## src/rtl/bus_timer.sv

```systemverilog
// rtl/bus_timer.sv - memory-mapped countdown timer with one-shot and auto-reload modes
module bus_timer #(
    parameter int WIDTH = 32
) (
    input  logic             clk,
    input  logic             reset,
    input  logic [31:0]      addr,
    input  logic             we,
    input  logic [WIDTH-1:0] wdata,
    output logic [WIDTH-1:0] rdata,
    output logic             irq
);

    typedef enum logic [1:0] {
        S_IDLE = 2'd0,
        S_LOAD = 2'd1,
        S_CNT  = 2'd2,
        S_INT  = 2'd3
    } state_t;

    localparam logic [WIDTH-1:0] C_ONE = WIDTH'(1);

    state_t           r_state;
    state_t           w_next_state;

    logic             r_en;
    logic [1:0]       r_mode;
    logic             r_im;
    logic [WIDTH-1:0] r_preset;
    logic [WIDTH-1:0] r_count;
    logic             r_irq_flag;

    logic             w_wr_ctrl;
    logic             w_wr_preset;
    logic             w_count_load;
    logic             w_count_dec;
    logic             w_count_clr;
    logic             w_flag_set;
    logic             w_flag_release;
    logic             w_en_clr;
    logic             w_unused_addr;

    assign w_wr_ctrl     = we && (addr[3:2] == 2'd0);
    assign w_wr_preset   = we && (addr[3:2] == 2'd1);
    assign w_unused_addr = &{1'b0, addr[31:4], addr[1:0]};

    always_ff @(posedge clk) begin
        if (!reset) begin
            r_state <= S_IDLE;
        end else begin
            r_state <= w_next_state;
        end
    end

    always_comb begin
        w_next_state = r_state;
        case (r_state)
            S_IDLE: begin
                if (r_en) begin
                    w_next_state = S_LOAD;
                end
            end
            S_LOAD: begin
                w_next_state = S_CNT;
            end
            S_CNT: begin
                if (!r_en) begin
                    w_next_state = S_IDLE;
                end else if (r_count <= C_ONE) begin
                    w_next_state = S_INT;
                end
            end
            S_INT: begin
                w_next_state = S_IDLE;
            end
            default: begin
                w_next_state = S_IDLE;
            end
        endcase
    end

    // Only mode 1 auto-reloads; modes 0, 2 and 3 are one-shot.
    always_comb begin
        w_count_load   = 1'b0;
        w_count_dec    = 1'b0;
        w_count_clr    = 1'b0;
        w_flag_set     = 1'b0;
        w_flag_release = 1'b0;
        w_en_clr       = 1'b0;
        case (r_state)
            S_LOAD: begin
                w_count_load = 1'b1;
            end
            S_CNT: begin
                if (r_en) begin
                    if (r_count > C_ONE) begin
                        w_count_dec = 1'b1;
                    end else begin
                        w_count_clr = 1'b1;
                        w_flag_set  = 1'b1;
                        w_en_clr    = (r_mode != 2'd1);
                    end
                end
            end
            S_INT: begin
                w_flag_release = (r_mode == 2'd1);
            end
            default: begin
            end
        endcase
    end

    // A bus write always beats the FSM's own update of CTRL and the flag.
    always_ff @(posedge clk) begin
        if (!reset) begin
            r_en       <= 1'b0;
            r_mode     <= 2'd0;
            r_im       <= 1'b0;
            r_preset   <= '0;
            r_count    <= '0;
            r_irq_flag <= 1'b0;
        end else begin
            if (w_wr_ctrl) begin
                r_en   <= wdata[0];
                r_mode <= wdata[2:1];
                r_im   <= wdata[3];
            end else if (w_en_clr) begin
                r_en <= 1'b0;
            end

            if (w_wr_preset) begin
                r_preset <= wdata;
            end

            if (w_count_load) begin
                r_count <= r_preset;
            end else if (w_count_dec) begin
                r_count <= r_count - C_ONE;
            end else if (w_count_clr) begin
                r_count <= '0;
            end

            if (w_wr_ctrl || w_wr_preset) begin
                r_irq_flag <= 1'b0;
            end else if (w_flag_set) begin
                r_irq_flag <= 1'b1;
            end else if (w_flag_release) begin
                r_irq_flag <= 1'b0;
            end
        end
    end

    always_comb begin
        rdata = '0;
        case (addr[3:2])
            2'd0:    rdata = {{(WIDTH-4){1'b0}}, r_im, r_mode, r_en};
            2'd1:    rdata = r_preset;
            2'd2:    rdata = r_count;
            default: rdata = '0;
        endcase
    end

    assign irq = r_im & r_irq_flag;

endmodule
```

## config.mk

```make
export PLATFORM = ihp-sg13g2
export DESIGN_NAME = bus_timer
export DESIGN_NICKNAME = d
export VERILOG_FILES = /design/src/rtl/bus_timer.sv
export SDC_FILE = /design/constraint.sdc
export NUM_CORES = 1
export LEC_CHECK = 0
export BUFFER_PORTS_ARGS = -buffer_cell sg13g2_buf_2
export CAP_MARGIN = 10
export CORE_MARGIN = 25
export CORE_UTILIZATION = 60
export CTS_CLUSTER_DIAMETER = 150
export DETAILED_ROUTE_END_ITERATION = 16
export GPL_TIMING_DRIVEN = 0
export PLACE_DENSITY_LB_ADDON = 0.2
export REMOVE_ABC_BUFFERS = 1
export SETUP_SLACK_MARGIN = 0.5
export SYNTH_ARGS = -nofsm -noshare
export SYNTH_HDL_FRONTEND = slang
export SYNTH_SLANG_ARGS = --single-unit
```

## constraint.sdc

```tcl
create_clock -name clk -period 2.5 [get_ports clk]
set_clock_uncertainty 0.05 [all_clocks]
set_input_delay 0.5 -clock clk [delete_from_list [all_inputs] [get_ports clk]]
set_output_delay 0.5 -clock clk [all_outputs]
set_load 0.02 [all_outputs]
```

==> flow_metrics.py, run 1 <==
metrics = {
    "sta": {
        "drv_slew": 0,
        "fmax_mhz": 506,
        "layout_min_cycle_time_ns": 1.98,
        "fin_hold_ws_ns": 0.267,
        "slew_headroom_pct": 84.1,
        "fin_setup_tns_ns": 0,
        "tightestPinTransition_ns": 0.399,
        "hold_viol": 0,
        "fin_crit_sh_pct": 79.1,
        "drv_fanout": 1,
        "rsz0062_at_grt": "yes",
        "setup_viol": 0,
    },
    "setup_path": {
        "path_cells": "buf_2 -> buf_4 -> buf_8 -> nor2b_2 -> buf_8 -> buf_8 -> buf_8 -> a22oi_1 -> inv_1 -> buf_8",
        "cp-start-kind": "input pin",
        "reg2reg_slack_ns": 0.70,
        "crit_buf_inv": 8,
        "r2r-end": "r_count[9]$_SDFFE_PN0P_",
        "startpoint": "addr[2]",
        "critPathMaxStageDelay_ns": 0.16,
        "crit_required_ns": 1.95,
        "cpMaxStageDelayCell": "nor2b_2",
        "endpoint_kind": "primary output",
        "crit_arrival_ns": 1.43,
        "r2r_start": "r_count[26]$_SDFFE_PN0P_",
        "cp_common_cell": "buf_8",
        "path_class": "input pin to primary output",
        "crit_end": "rdata[29]",
        "reg2regPathDepth": 9,
        "path_depth": 10,
        "cp_top_family": "buffers and inverters",
        "critPathMaxFanout": 8,
    },
    "finish": {
        "fillers": 538,
        "finalNetCount": 768,
        "layoutNonFillerInstCount": 708,
        "area_delta_synth_final_pct": 25.1,
        "drive_above_1_share_pct": 16.0,
        "n_antenna_cell": 0,
        "final_common_cell": "buf_2",
        "layout_common_cells": "buf_2, dfrbpq_1, tiehi",
        "post-route-util_pct": 77.6,
    },
    "grt": {
        "grt_pass1_vias": 4322,
        "grt_max_degree": 17,
        "grt_usage_pct": 9.91,
        "grt-ovfl-total": 0,
        "grt_antenna_before_repair": 0,
        "grt_pass1_wl_um": 29800,
    },
    "clock_tree": {
        "ctsHoldBuffers": 0,
        "cts_max_level": 4,
        "cts_tree": "built",
        "clk_latency_ns": 0.33,
        "root_buffer": "buf_4",
        "cts_buffers": 17,
        "ctsLongestPathBuffers": 2,
        "clk_pin_slew_ns": 0.03,
        "cts_sinks": 71,
    },
    "synth": {
        "synth-seq-area-share_pct": 45.8,
        "synth_warnings": 1,
        "synth_top_area_share_pct": 45.8,
        "syn_area_per_cell_sq_um": 14.5,
        "synth_cells": 525,
        "synth-seq-cells": 71,
        "ys_types": 29,
        "ys_top_cells_by_area": "dfrbpq_1, a21oi_1, a22oi_1",
        "yosysTopAreaCell": "dfrbpq_1",
        "syn_area_sq_mm": 0.00760,
    },
    "power_and_ir_drop": {
        "p_int_mw": 2.12,
        "p_per_area_mw_per_mm2": 268,
        "p_switching_mw": 0.434,
        "p_sw_share_pct": 17.0,
        "p_leak_nw": 229,
        "comb_power_share_pct": 6.4,
        "clkPwrFrac_pct": 31.9,
        "power_frac_seq_pct": 61.6,
        "irDropWorstVdd_mv": 7.05,
    },
    "floorplanning": {
        "ioPinCount": 100,
        "num_rows": 29,
        "core_region_area_sq_mm": 0.0123,
        "dieArea_sq_mm": 0.0264,
        "start_util_pct": 62.0,
        "die_y_um": 163,
        "die-width_um": 163,
        "tap-cell-count": 0,
    },
    "job": {
        "maxCapViolations": 0,
    },
    "placed_design": {
        "place.detailed.hpwl_um": 14600,
        "port_buffers": 69,
        "dp_cells": 674,
        "place.gp.congestion": 0.509,
    },
    "drt": {
        "wire_per_inst_um": 27.2,
        "drc": 0,
        "drt_iter0_markers": 497,
        "totalWireLength_um": 19200,
        "wl_metal3_um": 7630,
        "routed_via_density": 6.42,
        "wl_metal4_um": 1530,
        "routedLengthmetal2_um": 10000,
        "vias": 4545,
        "ant_nets": 0,
        "dr.pass1.iters": 5,
    },
    "status": {
        "violations": "max-fanout violations",
        "status": "complete, but fails checks",
    },
    "hold_path": {
        "worst_hold_path_type": "register to register",
        "hold_start": "r_preset[10]$_SDFFE_PN0P_",
        "hold_depth": 2,
    },
}
registers in the layout, summed over array words and instances, names as in the netlist:
name	flops
r_count	32
r_en	1
r_im	1
r_irq_flag	1
r_mode	2
r_preset	32
r_state	2
tightest hold or removal path: stages (launching register included):
cell,delay (ns)
dfrbpq_1,0.19
nand2_1,0.04
a21oi_1,0.05
logic make-up after synthesis:
family / after synthesis / share of synthesized area [%]
AND/OR/NAND/NOR: 208 / 24.5
XOR/XNOR: 8 / 1.53
other: 1 / 0.0955
flip-flops: 71 / 45.8
AO/OA/AOI/OAI: 148 / 19.9
buffers and inverters: 89 / 8.17
worst min path at each step:
stage          slack [ns]                         to
5_1_grt              0.27  r_preset[29]$_SDFFE_PN0P_
3_3_place_gp         0.25  r_preset[30]$_SDFFE_PN0P_
3_5_place_dp         0.26  r_preset[23]$_SDFFE_PN0P_
6_report             0.27  r_preset[10]$_SDFFE_PN0P_
4_1_cts              0.27  r_preset[23]$_SDFFE_PN0P_
2_1_floorplan        0.23    r_irq_flag$_SDFFE_PP0P_
layout make-up:
class / instances / area [sq um] / share of cell area [%]
Clock buffer: 17 / 392 / 4.12
Clock inverter: 9 / 49.0 / 0.515
Inverter: 36 / 196 / 2.06
Multi-Input combinational cell: 364 / 3530 / 37.1
Sequential cell: 71 / 3480 / 36.6
Tie cell: 71 / 515 / 5.42
Timing Repair Buffer: 140 / 1350 / 14.2
repair_timing:
item	in CTS	in global routing
endpoints found under the setup margin	55	53
pin swaps	1	4
resized for setup	19	20
gates cloned	0	0
setup buffers	3	5
Yosys cell counts:
library cell,count
tiehi,1
buf_4,4
and3_1,10
a21oi_1,59
nor2_1,28
dfrbpq_1,71
a221oi_1,14
a22oi_1,48
nor3_2,2
nand3_1,40
and2_1,9
nor3_1,23
a21o_1,2
nor4_2,2
xnor2_1,3
or2_1,5
nand3b_1,1
nor2b_1,15
buf_2,6
xor2_1,5
or4_1,2
nor4_1,10
nand2b_1,6
inv_1,36
nand4_1,4
o21ai_1,25
buf_1,43
nand2_1,50
nor2_2,1
through the flow:
stage / worst slack [ns] / power [mW] / area [sq um]
finish: 0.523 / 2.55 / 9510
global route: 0.482 / 2.62 / 9510
CTS: 0.493 / 2.54 / 9300
detailed placement: 0.0940 / 1.73 / 8770
global placement: -2.10 / 1.71 / 8310
floorplan: -0.525 / 1.65 / 7680
metal layers:
layer | GRT usage [%] | vias up | part of all wire, %
Metal1 | - | 2201 | -
Metal2 | 27.2 | 2055 | 52
Metal3 | 13.8 | 280 | 40
Metal4 | 0.224 | 9 | 7.9
Metal5 | 0 | - | 0.30
power groups by stage:
stage / Clock, mW / Combinational [mW] / Sequential (mW)
5_1_grt: 0.873 / 0.179 / 1.57
4_1_cts: 0.820 / 0.147 / 1.57
3_3_place_gp: 0 / 0.120 / 1.59
6_report: 0.815 / 0.164 / 1.57
3_5_place_dp: 0 / 0.140 / 1.59
2_1_floorplan: 0 / 0.0695 / 1.58
No activity file was read; power rests on OpenSTA's default activity.
==> run 2, diff against run 1 <==
Settings changed: CORE_UTILIZATION 60 to 50.
Clock period 2.5 ns to 1.8 ns, I/O delays scaled along.
==> flow_metrics.py, run 2 (same netlist as run 1, synthesis figures left out) <==
metrics = {
    "clock_tree": {
        "clk_pin_slew_ns": 0.03,
        "cts_max_level": 4,
        "cts_sinks": 71,
        "cts_buffers": 17,
        "ctsHoldBuffers": 0,
        "cts_tree": "built",
        "root_buffer": "buf_4",
        "ctsLongestPathBuffers": 2,
        "clk_latency_ns": 0.34,
    },
    "drt": {
        "ant_nets": 0,
        "routed_via_density": 6.49,
        "vias": 4871,
        "drt_iter0_markers": 514,
        "totalWireLength_um": 23000,
        "drc": 0,
        "dr.pass1.iters": 4,
        "wire_per_inst_um": 30.6,
    },
    "placed_design": {
        "place.detailed.hpwl_um": 14600,
        "port_buffers": 69,
        "pre_cts_slack_ns": -0.736,
        "dp_cells": 674,
        "place.gp.congestion": 0.476,
    },
    "grt": {
        "grt_pass1_wl_um": 32700,
        "grt_antenna_before_repair": 0,
        "grt-ovfl-total": 0,
        "grt_max_degree": 17,
        "grt_pass1_vias": 4651,
        "grt_usage_pct": 9.43,
    },
    "floorplanning": {
        "num_rows": 32,
        "dieArea_sq_mm": 0.0300,
        "die-width_um": 173,
        "ioPinCount": 100,
        "tap-cell-count": 0,
        "start_util_pct": 51.3,
        "core_region_area_sq_mm": 0.0148,
        "die_y_um": 173,
    },
    "sta": {
        "fin_setup_tns_ns": 0,
        "drv_slew": 0,
        "fmax_mhz": 615,
        "drv_fanout": 1,
        "hold_viol": 0,
        "fin_crit_sh_pct": 90.3,
        "layout_min_cycle_time_ns": 1.63,
        "tightestPinTransition_ns": 0.356,
        "fin_hold_ws_ns": 0.147,
        "rsz0062_at_grt": "yes",
        "final.setup.worst_slack_ns": 0.174,
        "setup_viol": 0,
        "slew_headroom_pct": 85.8,
    },
    "finish": {
        "layout_common_cells": "tiehi, buf_2, a21oi_1, buf_1, dfrbpq_1",
        "finalNetCount": 810,
        "reg.largest.list": "r_count: 32 flops, r_preset: 32 flops",
        "n_antenna_cell": 0,
        "layoutNonFillerInstCount": 750,
        "drive_above_1_share_pct": 25.2,
        "final_common_cell": "tiehi",
        "post-route-util_pct": 74.5,
        "fillers": 632,
        "area_delta_synth_final_pct": 45.1,
    },
    "status": {
        "violations": "max-fanout violations",
        "status": "complete, but fails checks",
    },
    "setup_path": {
        "reg2reg_slack_ns": 0.17,
        "reg2regPathDepth": 9,
        "crit_required_ns": 1.95,
        "cp-start-kind": "register",
        "startpoint": "r_count[5]$_SDFFE_PN0P_",
        "r2r_start": "r_count[5]$_SDFFE_PN0P_",
        "path_class": "register to register",
        "r2r-end": "r_count[29]$_SDFFE_PN0P_",
        "critPathMaxFanout": 7,
        "crit_arrival_ns": 1.77,
        "endpoint_kind": "register",
    },
    "job": {
        "maxCapViolations": 0,
    },
    "hold_path": {
        "holdPathEnd": "r_preset[15]$_SDFFE_PN0P_",
        "worst_hold_path_type": "input pin to register",
        "hold_start": "wdata[15]",
        "hold_depth": 3,
    },
    "power_and_ir_drop": {
        "p_per_area_mw_per_mm2": 334,
        "irDropWorstVdd_mv": 6.48,
        "p_leak_nw": 339,
    },
}
==> run 2: cell count changes in the layout (fill, tap and decap cells not counted), sizes merged <==
cell,delta
buf,+42
==> run 2: area by class of cell <==
cell class	count	area, sq um	share of cell area [%]
repair buffers	182	2710	24.5
inverters	36	196	1.78
tie cells	71	515	4.67
clock buffers	17	392	3.55
flip-flops and latches	71	3510	31.8
multi-input cells	364	3660	33.2
clock inverters	9	49.0	0.444
==> run 2: routing by layer <==
layer / vias to the layer above / part of all wire (%) / routed length, um / GRT usage (%)
Metal3: 312 / 40 / 9180 / 13.7
Metal5: - / 0.17 / 40 / 0
Metal2: 2261 / 51 / 11600 / 24.7
Metal1: 2289 / - / - / -
Metal4: 9 / 9.1 / 2100 / 0.671
==> run 2: per-stage QoR <==
stage	power, mW	instance area (sq um)
global placement	2.37	8310
detailed placement	2.40	8770
global route	3.78	11000
floorplan	2.30	7680
finish	3.68	11000
CTS	3.62	10400
==> run 2: timing repair <==
action | in CTS | in global routing
endpoints found under the setup margin | 99 | 84
pin swaps | 34 | 35
setup buffers | 34 | 16
cloned | 0 | 0
resized for setup | 138 | 50
==> run 2: where the power goes <==
group	switching (mW)	internal, mW
Combinational	0.166	0.166
Clock	0.477	0.685
Sequential	0.0153	2.17
==> run 2: worst max path at each step <==
stage	endpoint	slack (ns)	depth (start not counted)
floorplan	r_preset[0]$_SDFFE_PN0P_	-1.09	4
global placement	r_preset[23]$_SDFFE_PN0P_	-2.86	5
detailed placement	r_preset[16]$_SDFFE_PN0P_	-0.74	13
CTS	rdata[8]	0.22	11
global route	r_count[13]$_SDFFE_PN0P_	0.11	8
finish	r_count[29]$_SDFFE_PN0P_	0.17	9
==> run 2: critical path, cell delays in order, from the launching register on <==
cell	delay, ns
dfrbpq_2	0.19
nor4_2	0.22
buf_2	0.15
nand4_1	0.13
buf_2	0.15
buf_8	0.10
nor3_2	0.16
nor2b_1	0.15
a22oi_1	0.08
a21oi_1	0.10
==> run 3, diff against run 2 <==
Settings changed: CELL_PAD_IN_SITES_DETAIL_PLACEMENT set to 1, CELL_PAD_IN_SITES_GLOBAL_PLACEMENT set to 1, CORE_UTILIZATION 50 to 39.
==> flow_metrics.py, run 3 (same netlist as run 1, synthesis figures left out) <==
metrics = {
    "status": {
        "status": "complete, but fails checks",
        "violations": "max-fanout violations, negative setup slack",
    },
    "power_and_ir_drop": {
        "power_frac_seq_pct": 47.7,
        "p_switching_mw": 0.857,
        "p_int_mw": 3.73,
        "p_leak_nw": 448,
        "irDropWorstVdd_mv": 15.6,
        "clkPwrFrac_pct": 43.1,
        "p_per_area_mw_per_mm2": 373,
        "comb_power_share_pct": 9.2,
        "p_sw_share_pct": 18.7,
    },
    "floorplanning": {
        "die-width_um": 190,
        "core_region_area_sq_mm": 0.0189,
        "die_y_um": 190,
        "ioPinCount": 100,
        "dieArea_sq_mm": 0.0359,
        "start_util_pct": 40.3,
        "num_rows": 36,
        "tap-cell-count": 0,
    },
    "hold_path": {
        "worst_hold_path_type": "input pin to register",
    },
    "sta": {
        "drv_slew": 0,
        "hold_viol": 0,
        "drv_fanout": 1,
        "tightestPinTransition_ns": 0.401,
        "fmax_mhz": 527,
        "slew_headroom_pct": 84.0,
        "setup_viol": 25,
        "rsz0062_at_grt": "yes",
        "fin_crit_sh_pct": 105,
        "layout_min_cycle_time_ns": 1.90,
        "final.setup.worst_slack_ns": -0.0966,
    },
    "clock_tree": {
        "cts_max_level": 4,
        "ctsLongestPathBuffers": 2,
        "cts_tree": "built",
        "cts_sinks": 71,
        "root_buffer": "buf_8",
        "clk_pin_slew_ns": 0.03,
        "clk_latency_ns": 0.30,
        "cts_buffers": 17,
    },
    "drt": {
        "vias": 5193,
        "ant_nets": 0,
        "routedLengthmetal2_um": 15000,
        "wl_metal4_um": 3000,
        "routed_via_density": 6.78,
        "dr.pass1.iters": 5,
        "wl_metal3_um": 11300,
        "totalWireLength_um": 29300,
        "drc": 0,
        "wire_per_inst_um": 38.3,
        "drt_iter0_markers": 604,
    },
    "setup_path": {
        "crit_required_ns": 1.92,
        "critPathMaxFanout": 7,
        "path_cells": "nor4_1 -> nand4_1 -> buf_1 -> buf_1 -> buf_1 -> buf_2 -> nor3_2 -> buf_8 -> nor2_2 -> buf_8 -> buf_16 -> buf_1 -> a22oi_1 -> a21oi_1",
        "crit_arrival_ns": 2.02,
        "critPathMaxStageDelay_ns": 0.26,
        "endpoint_kind": "register",
        "cp-start-kind": "register",
        "cp_common_cell": "buf_1",
        "cpMaxStageDelayCell": "dfrbpq_1",
        "path_class": "register to register",
    },
    "placed_design": {
        "dp_cells": 673,
        "place.gp.congestion": 0.501,
        "port_buffers": 69,
        "place.detailed.hpwl_um": 16300,
        "dpl_cell_area_sq_mm": 0.00876,
    },
    "finish": {
        "area_delta_synth_final_pct": 62.0,
        "layoutNonFillerInstCount": 766,
        "seqCellArea_sq_mm": 0.00350,
        "reg.largest.list": "r_count: 32 flops, r_preset: 32 flops",
        "finalNetCount": 826,
        "layout_common_cells": "tiehi, buf_1, dfrbpq_1",
        "postLayoutCellArea_sq_mm": 0.0123,
        "multi_input_area_sq_mm": 0.00393,
        "final_common_cell": "tiehi",
        "n_antenna_cell": 0,
        "drive_above_1_share_pct": 33.0,
        "fillers": 1199,
    },
    "grt": {
        "grt_antenna_before_repair": 0,
        "grt_pass1_vias": 4928,
        "grt_pass1_wl_um": 37600,
        "grt-ovfl-total": 0,
        "grt_max_degree": 17,
        "grt_usage_pct": 9.44,
    },
    "job": {
        "maxCapViolations": 0,
    },
}
[run 3: cell count changes in the layout (fill, tap and decap cells not counted), moves of 5 or more]
cell	delta
a21oi_2	+23
nand2_1	-32
a21oi_1	-23
dfrbpq_1	+5
buf_4	-5
buf_1	+10
nand2_2	+32
buf_16	+26
buf_2	-13
dfrbpq_2	-5
[run 3: layout make-up]
type / count / area share, %
Clock buffer: 17 / 6.09
Clock inverter: 9 / 0.398
Inverter: 36 / 1.64
Multi-Input combinational cell: 364 / 32.0
Sequential cell: 71 / 28.4
Tie cell: 71 / 4.19
Timing Repair Buffer: 198 / 27.3
[run 3: power by group through the flow]
stage               registers [mW]  logic (mW)  clock network (mW)
floorplan                     2.20      0.0965                   0
global placement              2.20       0.177                   0
detailed placement            2.20       0.205                   0
CTS                           2.19       0.309                1.95
global route                  2.19       0.442                2.05
finish                        2.19       0.420                1.98
[run 3: worst paths after layout]
path | from | end | slack (ns) | cells after the start
setup / recovery | r_count[1]$_SDFFE_PN0P_ | r_count[8]$_SDFFE_PN0P_ | -0.1 | 14
hold / removal | wdata[13] | r_preset[13]$_SDFFE_PN0P_ | 0.19 | 3
setup reg to reg | r_count[1]$_SDFFE_PN0P_ | r_count[8]$_SDFFE_PN0P_ | -0.1 | 14
hold reg to reg | r_preset[11]$_SDFFE_PN0P_ | r_preset[11]$_SDFFE_PN0P_ | 0.26 | 2
[run 3: per-stage QoR]
step | total power, mW | TNS (ns) | util (%) | hold WS, ns | setup slack (ns)
final | 4.59 | -1.03 | 65.2 | 0.187 | -0.0966
after CTS | 4.45 | 0 | 58.5 | 0.171 | 0.196
after global placement | 2.38 | -172.76 | 44.0 | 0.253 | -3.16
after floorplan | 2.30 | -49.84 | - | 0.235 | -1.09
after global routing | 4.69 | -6.13 | 65.2 | 0.162 | -0.240
after detailed placement | 2.41 | -39.70 | 46.4 | 0.261 | -0.781
[run 3: worst max-delay path: cells and delay by family (launching register included)]
kind / cells / cell delay, ns
and+or+nand+nor: 4 / 0.56
buffers and inverters: 8 / 0.70
DFF: 1 / 0.26
AOI/OAI and AO/OA: 2 / 0.18
[run 3: repair_timing]
action                                  4_1_cts  5_1_grt
pin swaps                                    51       74
hold buffers                                  0        0
endpoints found under the setup margin      102      100
setup buffers                                44       23
gates resized for setup                     148      136
[run 3: layer usage]
layer	vias up	share of wire, %	global-route usage [%]
Metal1	2315	-	-
Metal2	2535	51	24.9
Metal3	337	39	13.6
Metal4	6	10	0.592
Metal5	-	0.14	0
